## src/rtl/cpu_pkg.sv

```systemverilog
// Shared constants and helpers for the 5-stage core's pipeline control.
package cpu_pkg;

    localparam int unsigned REG_W       = 5;
    localparam int unsigned TUSE_W      = 2;
    localparam int unsigned TNEW_W      = 2;
    localparam int unsigned STALL_CNT_W = 32;

    localparam int unsigned MULT_CYC_DEF = 5;
    localparam int unsigned DIV_CYC_DEF  = 10;
    localparam int unsigned CNT_W_DEF    = 4;

    // Tuse value meaning the operand is never read
    localparam logic [TUSE_W-1:0] TUSE_NONE = 2'd3;

    // RAW check of one ID source operand against the EX and MEM producers
    function automatic logic raw_hit(
        input logic [REG_W-1:0]  src,
        input logic [TUSE_W-1:0] tuse,
        input logic [REG_W-1:0]  e_addr,
        input logic [TNEW_W-1:0] e_tnew,
        input logic [REG_W-1:0]  m_addr,
        input logic [TNEW_W-1:0] m_tnew
    );
        logic e_hit;
        logic m_hit;
        e_hit = (src == e_addr) && (tuse < e_tnew);
        m_hit = (src == m_addr) && (tuse < m_tnew);
        return (src != '0) && (tuse != TUSE_NONE) && (e_hit || m_hit);
    endfunction

endpackage

```

## src/rtl/md_busy_cnt.sv

```systemverilog
// Mult/div occupancy counter: reloads on an op start, counts down to idle.
module md_busy_cnt
    import cpu_pkg::*;
#(
    parameter int unsigned MULT_CYC = MULT_CYC_DEF,
    parameter int unsigned DIV_CYC  = DIV_CYC_DEF,
    parameter int unsigned CNT_W    = CNT_W_DEF
) (
    input  logic clk,
    input  logic reset,
    input  logic md_start_i,
    input  logic md_div_i,
    output logic md_busy_o
);

    logic [CNT_W-1:0] cnt_q;
    logic [CNT_W-1:0] cnt_d;

    // A new op always reloads, even over a running one
    always_comb begin
        cnt_d = cnt_q;
        if (md_start_i) begin
            cnt_d = md_div_i ? CNT_W'(DIV_CYC) : CNT_W'(MULT_CYC);
        end else if (cnt_q != '0) begin
            cnt_d = cnt_q - CNT_W'(1);
        end
    end

    // Counter register; reset beats a simultaneous start
    always_ff @(posedge clk) begin
        if (reset) begin
            cnt_q <= '0;
        end else begin
            cnt_q <= cnt_d;
        end
    end

    assign md_busy_o = (cnt_q != '0);

endmodule

```

## src/rtl/hazard_ctrl.sv

```systemverilog
// Pipeline sequencer: RAW and mult/div stall detection, stage enables, stall counter.
module hazard_ctrl
    import cpu_pkg::*;
#(
    parameter int unsigned MULT_CYC = MULT_CYC_DEF,
    parameter int unsigned DIV_CYC  = DIV_CYC_DEF,
    parameter int unsigned CNT_W    = CNT_W_DEF
) (
    input  logic        clk,
    input  logic        reset,
    input  logic [4:0]  D_rs,
    input  logic [4:0]  D_rt,
    input  logic [1:0]  D_tuse_rs,
    input  logic [1:0]  D_tuse_rt,
    input  logic        D_md_use,
    input  logic [4:0]  E_RegAddr,
    input  logic [1:0]  E_tnew,
    input  logic [4:0]  M_RegAddr,
    input  logic [1:0]  M_tnew,
    input  logic        E_md_start,
    input  logic        E_md_div,
    output logic        PC_en,
    output logic        IFtoID_en,
    output logic        IDtoEX_clr,
    output logic        EXtoMEM_en,
    output logic        md_busy,
    output logic [31:0] stall_cycles
);

    logic stall_rs;
    logic stall_rt;
    logic stall_md;
    logic stall;

    logic [STALL_CNT_W-1:0] stall_cycles_q;
    logic [STALL_CNT_W-1:0] stall_cycles_d;

    md_busy_cnt #(
        .MULT_CYC (MULT_CYC),
        .DIV_CYC  (DIV_CYC),
        .CNT_W    (CNT_W)
    ) u_md_busy_cnt (
        .clk        (clk),
        .reset      (reset),
        .md_start_i (E_md_start),
        .md_div_i   (E_md_div),
        .md_busy_o  (md_busy)
    );

    // Stall decision; an op entering EX this cycle blocks a dependent md op too
    always_comb begin
        stall_rs = raw_hit(D_rs, D_tuse_rs, E_RegAddr, E_tnew, M_RegAddr, M_tnew);
        stall_rt = raw_hit(D_rt, D_tuse_rt, E_RegAddr, E_tnew, M_RegAddr, M_tnew);
        stall_md = D_md_use && (md_busy || E_md_start);
        stall    = stall_rs || stall_rt || stall_md;
    end

    // Stage controls: freeze front end and inject one bubble on any stall
    always_comb begin
        PC_en      = ~stall;
        IFtoID_en  = ~stall;
        IDtoEX_clr = stall;
        EXtoMEM_en = 1'b1;
    end

    // Saturating stall-cycle count
    always_comb begin
        stall_cycles_d = stall_cycles_q;
        if (stall && (stall_cycles_q != '1)) begin
            stall_cycles_d = stall_cycles_q + STALL_CNT_W'(1);
        end
    end

    // Stall counter register
    always_ff @(posedge clk) begin
        if (reset) begin
            stall_cycles_q <= '0;
        end else begin
            stall_cycles_q <= stall_cycles_d;
        end
    end

    assign stall_cycles = stall_cycles_q;

endmodule

```

## config.mk

```make
export PLATFORM = asap7
export DESIGN_NAME = hazard_ctrl
export DESIGN_NICKNAME = d
export VERILOG_FILES = /design/src/rtl/cpu_pkg.sv /design/src/rtl/md_busy_cnt.sv /design/src/rtl/hazard_ctrl.sv
export SDC_FILE = /design/constraint.sdc
export NUM_CORES = 1
export LEC_CHECK = 0
export BUFFER_PORTS_ARGS = -buffer_cell BUFx4_ASAP7_75t_R
export CORE_MARGIN = 1
export CORE_UTILIZATION = 58
export CORNER = TC
export DETAILED_ROUTE_END_ITERATION = 7
export GPL_ROUTABILITY_DRIVEN = 0
export PLACE_DENSITY_LB_ADDON = 0.2
export SETUP_SLACK_MARGIN = 10.0
export SLEW_MARGIN = 10
export SYNTH_ARGS = -nofsm -noshare
export SYNTH_HDL_FRONTEND = slang
export SYNTH_SLANG_ARGS = --single-unit
```

## constraint.sdc

```tcl
# times in ps, capacitances in fF
create_clock -name clk -period 855 [get_ports clk]
set_input_delay 42.75 -clock clk [delete_from_list [all_inputs] [get_ports clk]]
set_output_delay 42.75 -clock clk [all_outputs]
set_load 3 [all_outputs]
```

==> results.sh, run 1 <==
export IMPL_p_switching_w=0.0000277
export IMPL_slew_viol_final=0
export IMPL_clockBufferDepth=2
export IMPL_multiInputGateArea_sq_um=20.6
export IMPL_fin_crit_sh_pct=59.8
export IMPL_crit_path_end_kind="output port"
export IMPL_fin_worst_skew_ps=5.11
export IMPL_grt_use_total_pct=9.71
export IMPL_totalWireLength_um=696
export IMPL_dieArea_sq_um=93.9
export IMPL_place_port_buffers=68
export IMPL_rsz0062_at_grt="no"
export IMPL_cts_resized=0
export IMPL_postCtsSetupBuffers=0
export IMPL_cp_endpoint="IDtoEX_clr"
export IMPL_drive_above_1_share_pct=37.7
export IMPL_crit_required_ps=812
export IMPL_pwr_density_cell_nw_per_um2=2400
export IMPL_layout_common_cells="BUFx4 (68), INVx1 (43), DFFHQNx1 (36), AND3x1 (19), AO21x1 (18)"
export IMPL_drc=0
export IMPL_synth_async_reset_ratio_pct=0
export IMPL_setup_viol_count_final=0
export IMPL_worst_slew_pin_slew_ps=243
export IMPL_grt_pass1_vias=2662
export IMPL_yosysUniqueCellTypes=34
export IMPL_vdd_drop_max_v=0.000664
export IMPL_diodes=0
export IMPL_criticalPathCategory="reg2out"
export IMPL_syn_area_per_cell_sq_um=0.121
export IMPL_fmax_mhz=1960
export IMPL_avgViaCountPerCell=6.92
export IMPL_r2r_slack_ps=386
export IMPL_combPwrFrac_pct=22.0
export IMPL_drtIter0Drc=46
export IMPL_drv_cap=0
export IMPL_layout_commonest_cell="BUFx4"
export IMPL_nFillCells=314
export IMPL_timing_rr_end="stall_cycles[14]"
export IMPL_grt_max_degree=34
export IMPL_avgRoutedWirePerCell_um=1.74
export IMPL_cp_max_fo=33
export IMPL_cts_root_buf="BUFx2"
export IMPL_synthesis_yosys_warnings=1
export IMPL_syn_nets=317
export IMPL_postRouteAntennaNets=0
export IMPL_clockPowerShare_pct=27.6
export IMPL_clk_pin_slew_ps=31
export IMPL_die_w_um=9.69
export IMPL_reg2reg_depth=7
export IMPL_utilization_pct=73.6
export IMPL_insertion_delay_ps=53
export IMPL_synthesis_area_sq_um=34.3
export IMPL_overflow=0
export IMPL_ys_ff_latch=36
export IMPL_cts_tree="built"
export IMPL_r2r_start="stall_cycles[2]"
export IMPL_switching_share_pct=27.3
export IMPL_placementRows=28
export IMPL_crit_arrival_ps=469
export IMPL_io_pins=70
export IMPL_fp_coreArea_sq_um=57.6
export IMPL_status="finished clean"
export IMPL_die_h_um=9.69
export IMPL_synthCells=284
export IMPL_clock_sinks=36
export IMPL_seq_area_frac_synth_pct=30.6
export IMPL_slew_headroom_pct=24.1
export IMPL_min_path_type="in2reg"
export IMPL_vias=2773
export IMPL_dr_pass1_iters=4
export IMPL_htree_levels=2
export IMPL_m2_length_um=258
export IMPL_ys_flop_type="DFFHQNx1"
export IMPL_crit_path_start="u_md_busy_cnt.cnt_q[0]"
export IMPL_wl_m3_um=328
export IMPL_area_growth_pct=23.5
export IMPL_wl_m4_um=70
export IMPL_hold_buffers=0
export IMPL_hpwl_um=550
export IMPL_seq_area_sq_um=10.5
export IMPL_seq_power_share_pct=50.3
export IMPL_start_util_pct=59.6
export IMPL_fin_cells=401
export IMPL_cts_made_buffers=5
export IMPL_hold_violations=0
export IMPL_dp_cells=394
export IMPL_startpoint_type="flip-flop"
export IMPL_internal_power_w=0.0000738
export IMPL_p_leak_nw=40.6
export IMPL_setup_tns_ps=0
export IMPL_grt_pass1_wl_um=1160
export IMPL_layout_min_cycle_time_ps=511
export IMPL_num_nets_final=378
## worst min path at each step
stage	start	endpoint	slack (ps)	cells after the start
after floorplan	E_md_start	u_md_busy_cnt.cnt_q[2]	45	1
after global placement	stall_cycles[31]	stall_cycles[31]	56	1
after detailed placement	stall_cycles[31]	stall_cycles[31]	57	1
after CTS	E_md_div	u_md_busy_cnt.cnt_q[2]	9	2
after global routing	E_md_div	u_md_busy_cnt.cnt_q[2]	6	2
final	E_md_div	u_md_busy_cnt.cnt_q[2]	9	2
## routing by layer
metal  vias to the layer above  part of all wire (%)  GRT usage, %
M1                        1125                     -             -
M5                           0                   5.6          3.62
M6                           0                     0             0
M7                           -                     0             0
M4                          47                    10          3.60
M2                        1431                    37          21.4
M3                         170                    47          18.8
## logic make-up after synthesis
| family | Yosys count | share of synthesized area [%] |
|---|---|---|
| AO/OA/AOI/OAI | 65 | 22.2 |
| flip-flops | 36 | 30.6 |
| buffers and inverters | 58 | 9.14 |
| XOR/XNOR | 17 | 7.95 |
| adder cells (fa/ha/maj) | 1 | 0.383 |
| other | 1 | 0.128 |
| AND/OR/NAND/NOR | 106 | 29.6 |
## Yosys cell counts (3+ instances only)
library cell   n  share of area [%]
AND2x2         5                1.3
AND3x1        19                4.8
AND4x1         6                1.8
AND5x1         5                1.7
AO21x1        18                4.6
AO22x1         4                1.5
AOI211x1       4                2.0
AOI21x1        9                3.1
BUFx2         12                2.6
DFFHQNx1      36                 31
INVx1         43                5.5
NAND2x1        7                1.8
NOR2x1        14                3.6
OA211x2        7                2.4
OA21x2        11                3.3
OA222x2        3                1.5
OAI21x1        5                1.7
OR2x2          8                2.0
OR3x1         16                4.1
OR4x1         15                4.5
OR5x1          7                2.4
XNOR2x2       16                7.5
## flip-flops by register name (all words and copies together), names as in the netlist
signal,cells
u_md_busy_cnt.cnt_q,4
stall_cycles,32
## worst max-delay path: stages (launching register included)
cell and delay (ps):
DFFHQNx1 73, AND3x1 30, NAND2x1 24, OR2x2 28, AOI221x1 17, BUFx3 43
INVx1 125, BUFx4 69
## metrics by stage
stage / total power, W / setup slack [ps] / cell area [sq um] / hold slack [ps]
2_1_floorplan: 0.0000683 / 474 / 34.3 / 45.5
3_3_place_gp: 0.0000755 / 376 / 41.7 / 56.5
3_5_place_dp: 0.0000757 / 375 / 41.7 / 57.0
4_1_cts: 0.000102 / 346 / 42.3 / 9.02
5_1_grt: 0.000104 / 324 / 42.3 / 6.35
6_report: 0.000102 / 344 / 42.3 / 9.45
## area by class of cell
class	count	share of cell area, %
tap	56	3.86
sequential	36	24.8
timing repair buffer	69	16.6
tie	1	0.103
clock buffer	7	1.52
inverter	43	4.44
multi-input combinational	189	48.7
## power by group through the flow
| stage | Combinational (W) | Clock, W | Sequential (W) |
|---|---|---|---|
| 6_report | 0.0000224 | 0.0000280 | 0.0000511 |
| 5_1_grt | 0.0000233 | 0.0000299 | 0.0000512 |
| 4_1_cts | 0.0000224 | 0.0000282 | 0.0000511 |
| 3_5_place_dp | 0.0000224 | 0 | 0.0000534 |
| 3_3_place_gp | 0.0000222 | 0 | 0.0000533 |
| 2_1_floorplan | 0.0000151 | 0 | 0.0000533 |
Power figures use the tool's default switching activity.
==> inputs of run 2 (changes only) <==
Settings changed: CORE_UTILIZATION 58 to 49.
Clock period 855 ps to 430 ps, I/O delays scaled along.
==> results.sh, run 2 (synthesis gave the netlist of run 1 again) <==
export IMPL_status="finished clean"
export IMPL_io_pins=70
export IMPL_crit_chain="OR5x1 > OR5x1 > OR4x2 > OR3x1 > AND5x1 > NAND2x1 > AND3x1"
export IMPL_fin_crit_sh_pct=92.5
export IMPL_slew_headroom_pct=47.9
export IMPL_drc=0
export IMPL_rsz0062_at_grt="no"
export IMPL_htree_levels=2
export IMPL_layout_commonest_cell="BUFx4"
export IMPL_cts_resized=0
export IMPL_avgViaCountPerCell=6.75
export IMPL_fp_coreArea_sq_um=67.4
export IMPL_drv_cap=0
export IMPL_hold_buffers=6
export IMPL_fmax_mhz=2510
export IMPL_grt_pass1_vias=2729
export IMPL_insertion_delay_ps=55
export IMPL_area_growth_pct=27.8
export IMPL_drive_above_1_share_pct=39.8
export IMPL_totalWireLength_um=706
export IMPL_crit_buf_inv=0
export IMPL_critPathSlowestCell="DFFHQNx1"
export IMPL_startpoint_type="flip-flop"
export IMPL_setup_tns_ps=0
export IMPL_placementRows=30
export IMPL_avgRoutedWirePerCell_um=1.69
export IMPL_crit_arrival_ps=440
export IMPL_num_nets_final=389
export IMPL_largest_reg_flops=32
export IMPL_vdd_drop_max_v=0.00222
export IMPL_postCtsSetupBuffers=0
export IMPL_min_path_type="in2reg"
export IMPL_clk_pin_slew_ps=38
export IMPL_clock_sinks=36
export IMPL_fin_worst_skew_ps=6.70
export IMPL_crit_top_cell="OR5x1"
export IMPL_critical_path_max_stage_delay_ps=72
export IMPL_vias=2813
export IMPL_dieArea_sq_um=107
export IMPL_setup_viol_count_final=0
export IMPL_pwr_density_cell_nw_per_um2=5220
export IMPL_postRouteAntennaNets=0
export IMPL_cts_tree="built"
export IMPL_grt_max_degree=28
export IMPL_p_leak_nw=42.8
export IMPL_cp_max_fo=10
export IMPL_overflow=0
export IMPL_p_total_w=0.000229
export IMPL_slew_viol_final=0
export IMPL_layout_min_cycle_time_ps=398
export IMPL_drtIter0Drc=63
export IMPL_crit_path_end_kind="flip-flop"
export IMPL_grt_pass1_wl_um=1180
export IMPL_clockBufferDepth=2
export IMPL_die_w_um=10.4
export IMPL_dr_pass1_iters=3
export IMPL_diodes=0
export IMPL_worst_slew_pin_slew_ps=167
export IMPL_cts_made_buffers=5
export IMPL_grt_use_total_pct=8.28
export IMPL_hold_violations=0
export IMPL_hpwl_um=566
export IMPL_utilization_pct=65.1
export IMPL_cts_root_buf="BUFx2"
export IMPL_criticalPathCategory="reg2reg"
export IMPL_layout_common_cells="BUFx4 (68), INVx1 (43), DFFHQNx1 (36), AND3x1 (19), AO21x1 (18)"
export IMPL_critPathTopFamily="simple AND/OR/NAND/NOR gates"
export IMPL_die_h_um=10.4
export IMPL_place_port_buffers=68
export IMPL_start_util_pct=50.9
export IMPL_crit_required_ps=472
## run 2: final cells by class
| type | instances | area [sq um] |
|---|---|---|
| clock buffer | 7 | 1.01 |
| clock inverter | 1 | 0.0729 |
| fill | 402 | 23.5 |
| inverter | 43 | 1.88 |
| multi-input combinational | 189 | 20.6 |
| sequential | 36 | 10.5 |
| tap | 60 | 1.75 |
| tie | 1 | 0.0437 |
| timing repair buffer | 80 | 7.96 |
## run 2: routing by layer
metal / up-vias / routed length (um) / GRT usage, %
M6: 0 / 0 / 0
M2: 1455 / 272 / 18.2
M5: 0 / 42 / 3.91
M4: 41 / 64 / 3.05
M1: 1148 / - / -
M7: - / 0 / 0
M3: 169 / 327 / 15.4
## run 2: tightest hold or removal path, cell delays in order
cell and delay [ps]:
BUFx2 13, BUFx4 36, AOI211x1 15
## run 2: final timing paths
| path | start | slack [ps] | to | depth (start not counted) |
|---|---|---|---|---|
| setup / recovery | stall_cycles[2] | 32 | stall_cycles[8] | 7 |
| hold / removal | reset | 13 | stall_cycles[7] | 3 |
| setup reg to reg | stall_cycles[2] | 32 | stall_cycles[8] | 7 |
| hold reg to reg | stall_cycles[4] | 55 | stall_cycles[4] | 1 |
## run 2: per-stage QoR
stage	worst slack (ps)	hold WS [ps]	area [sq um]	cells
after global routing	20.1	10.9	43.8	417
after global placement	42.0	48.9	42.3	403
final	32.3	13.4	43.8	417
after floorplan	48.8	24.2	34.3	284
after CTS	30.5	12.5	43.8	417
after detailed placement	33.2	49.5	42.3	403
## run 2: where the power goes
group | leakage [nW] | internal, W | switching (W)
Clock | 1.44 | 0.0000455 | 0.0000355
Combinational | 33.4 | 0.0000243 | 0.0000219
Sequential | 7.91 | 0.000100 | 0.00000156
Total | 42.8 | 0.000170 | 0.0000590
==> inputs of run 3 (changes only) <==
Settings changed: CORE_ASPECT_RATIO from default to 0.8.
==> results.sh, run 3 (synthesis gave the netlist of run 1 again) <==
export IMPL_status="finished clean"
export IMPL_totalWireLength_um=731
export IMPL_hpwl_um=573
export IMPL_io_pins=70
export IMPL_fin_crit_sh_pct=91.8
export IMPL_placementRows=27
export IMPL_overflow=0
export IMPL_num_nets_final=387
export IMPL_hold_violations=0
export IMPL_clock_sinks=36
export IMPL_setup_viol_count_final=0
export IMPL_nFillCells=373
export IMPL_drive_above_1_share_pct=39.4
export IMPL_pwr_density_cell_nw_per_um2=5000
export IMPL_criticalPathCategory="reg2reg"
export IMPL_rsz0062_at_grt="no"
export IMPL_grt_use_total_pct=8.60
export IMPL_worst_slew_pin_slew_ps=168
export IMPL_drc=0
export IMPL_crit_required_ps=471
export IMPL_slew_viol_final=0
export IMPL_diodes=0
export IMPL_post_place_ws_ps=37.2
export IMPL_start_util_pct=50.6
export IMPL_dp_cells=397
export IMPL_die_h_um=9.48
export IMPL_clockBufferDepth=2
export IMPL_dr_pass1_iters=2
export IMPL_place_port_buffers=68
export IMPL_min_path_type="in2reg"
export IMPL_fin_worst_skew_ps=5.45
export IMPL_startpoint_type="flip-flop"
export IMPL_post_route_cell_area_sq_um=43.3
export IMPL_dpl_cell_area_sq_um=42.1
export IMPL_layout_common_cells="BUFx4 (68), INVx1 (43), DFFHQNx1 (36), AND3x1 (19), AO21x1 (18)"
export IMPL_fmax_mhz=2530
export IMPL_cts_made_buffers=5
export IMPL_fin_cells=409
export IMPL_clk_pin_slew_ps=33
export IMPL_crit_path_end_kind="flip-flop"
export IMPL_setup_tns_ps=0
export IMPL_p_leak_nw=42.2
export IMPL_dieArea_sq_um=108
export IMPL_crit_arrival_ps=436
export IMPL_drv_cap=0
export IMPL_insertion_delay_ps=54
export IMPL_seq_area_sq_um=10.5
export IMPL_grt_pass1_vias=2634
export IMPL_postRouteAntennaNets=0
export IMPL_postCtsSetupBuffers=0
export IMPL_grt_pass1_wl_um=1190
export IMPL_grt_max_degree=34
export IMPL_cts_tree="built"
export IMPL_fin_ws_ps=35.4
export IMPL_htree_levels=2
export IMPL_multiInputGateArea_sq_um=20.6
export IMPL_fp_coreArea_sq_um=67.7
export IMPL_vias=2885
export IMPL_avgViaCountPerCell=7.05
export IMPL_cp_max_fo=10
export IMPL_cts_root_buf="BUFx2"
export IMPL_vdd_drop_max_v=0.00165
export IMPL_hold_buffers=4
export IMPL_drtIter0Drc=93
export IMPL_layout_min_cycle_time_ps=395
export IMPL_largest_reg_flops=32
export IMPL_die_w_um=11.4
export IMPL_slew_headroom_pct=47.4
export IMPL_cts_resized=0
export IMPL_utilization_pct=63.9
export IMPL_area_growth_pct=26.1
export IMPL_avgRoutedWirePerCell_um=1.79
export IMPL_layout_commonest_cell="BUFx4"
-- run 3: cell types whose count changed in the layout (fill, tap and decap cells not counted) --
| cell | change |
|---|---|
| BUFx2 | -2 |
| BUFx10 | +1 |
| BUFx24 | -1 |
| BUFx3 | +1 |
| BUFx4f | +1 |
| BUFx6f | -1 |
| INVx3 | -1 |
-- run 3: worst paths after layout --
kind                   startpoint                endpoint  depth (start not counted)  slack (ps)
setup / recovery  stall_cycles[4]         stall_cycles[8]                          7          35
hold / removal         E_md_start  u_md_busy_cnt.cnt_q[2]                          3           7
setup reg to reg  stall_cycles[4]         stall_cycles[8]                          7          35
hold reg to reg   stall_cycles[4]         stall_cycles[4]                          1          57
-- run 3: layout make-up --
cell class / instances / area share, %
Clock buffer: 8 / 2.06
Inverter: 43 / 4.35
Multi-Input combinational cell: 189 / 47.7
Sequential cell: 36 / 24.3
Tap cell: 54 / 3.64
Tie cell: 1 / 0.101
Timing Repair Buffer: 78 / 17.9
-- run 3: critical path, cell delays in order, from the launching register on --
cell and delay (ps):
DFFHQNx1 65, OR5x1 54, OR5x1 61, OR4x2 59, OR3x1 58, AND5x1 44
NAND2x1 12, AND3x1 27
-- run 3: metrics by stage --
stage	total power, W	hold WS [ps]
final	0.000216	6.53
after global routing	0.000222	4.29
after CTS	0.000218	5.16
after detailed placement	0.000151	49.0
after global placement	0.000151	48.5
after floorplan	0.000136	24.2
-- run 3: power breakdown --
part           internal [W]  total (W)  switching (W)
logic             0.0000238  0.0000459      0.0000221
registers          0.000100   0.000102     0.00000148
clock network     0.0000354  0.0000689      0.0000334
-- run 3: layer usage --
layer | vias to the layer above | share of wire, % | GRT usage (%) | wire length (um)
M5 | 0 | 5.6 | 3.02 | 41
M3 | 203 | 40 | 13.4 | 295
M2 | 1487 | 41 | 22.9 | 303
M6 | 0 | 0 | 0 | 0
M7 | - | 0 | 0 | 0
M4 | 51 | 12 | 3.24 | 91
M1 | 1144 | - | - | -
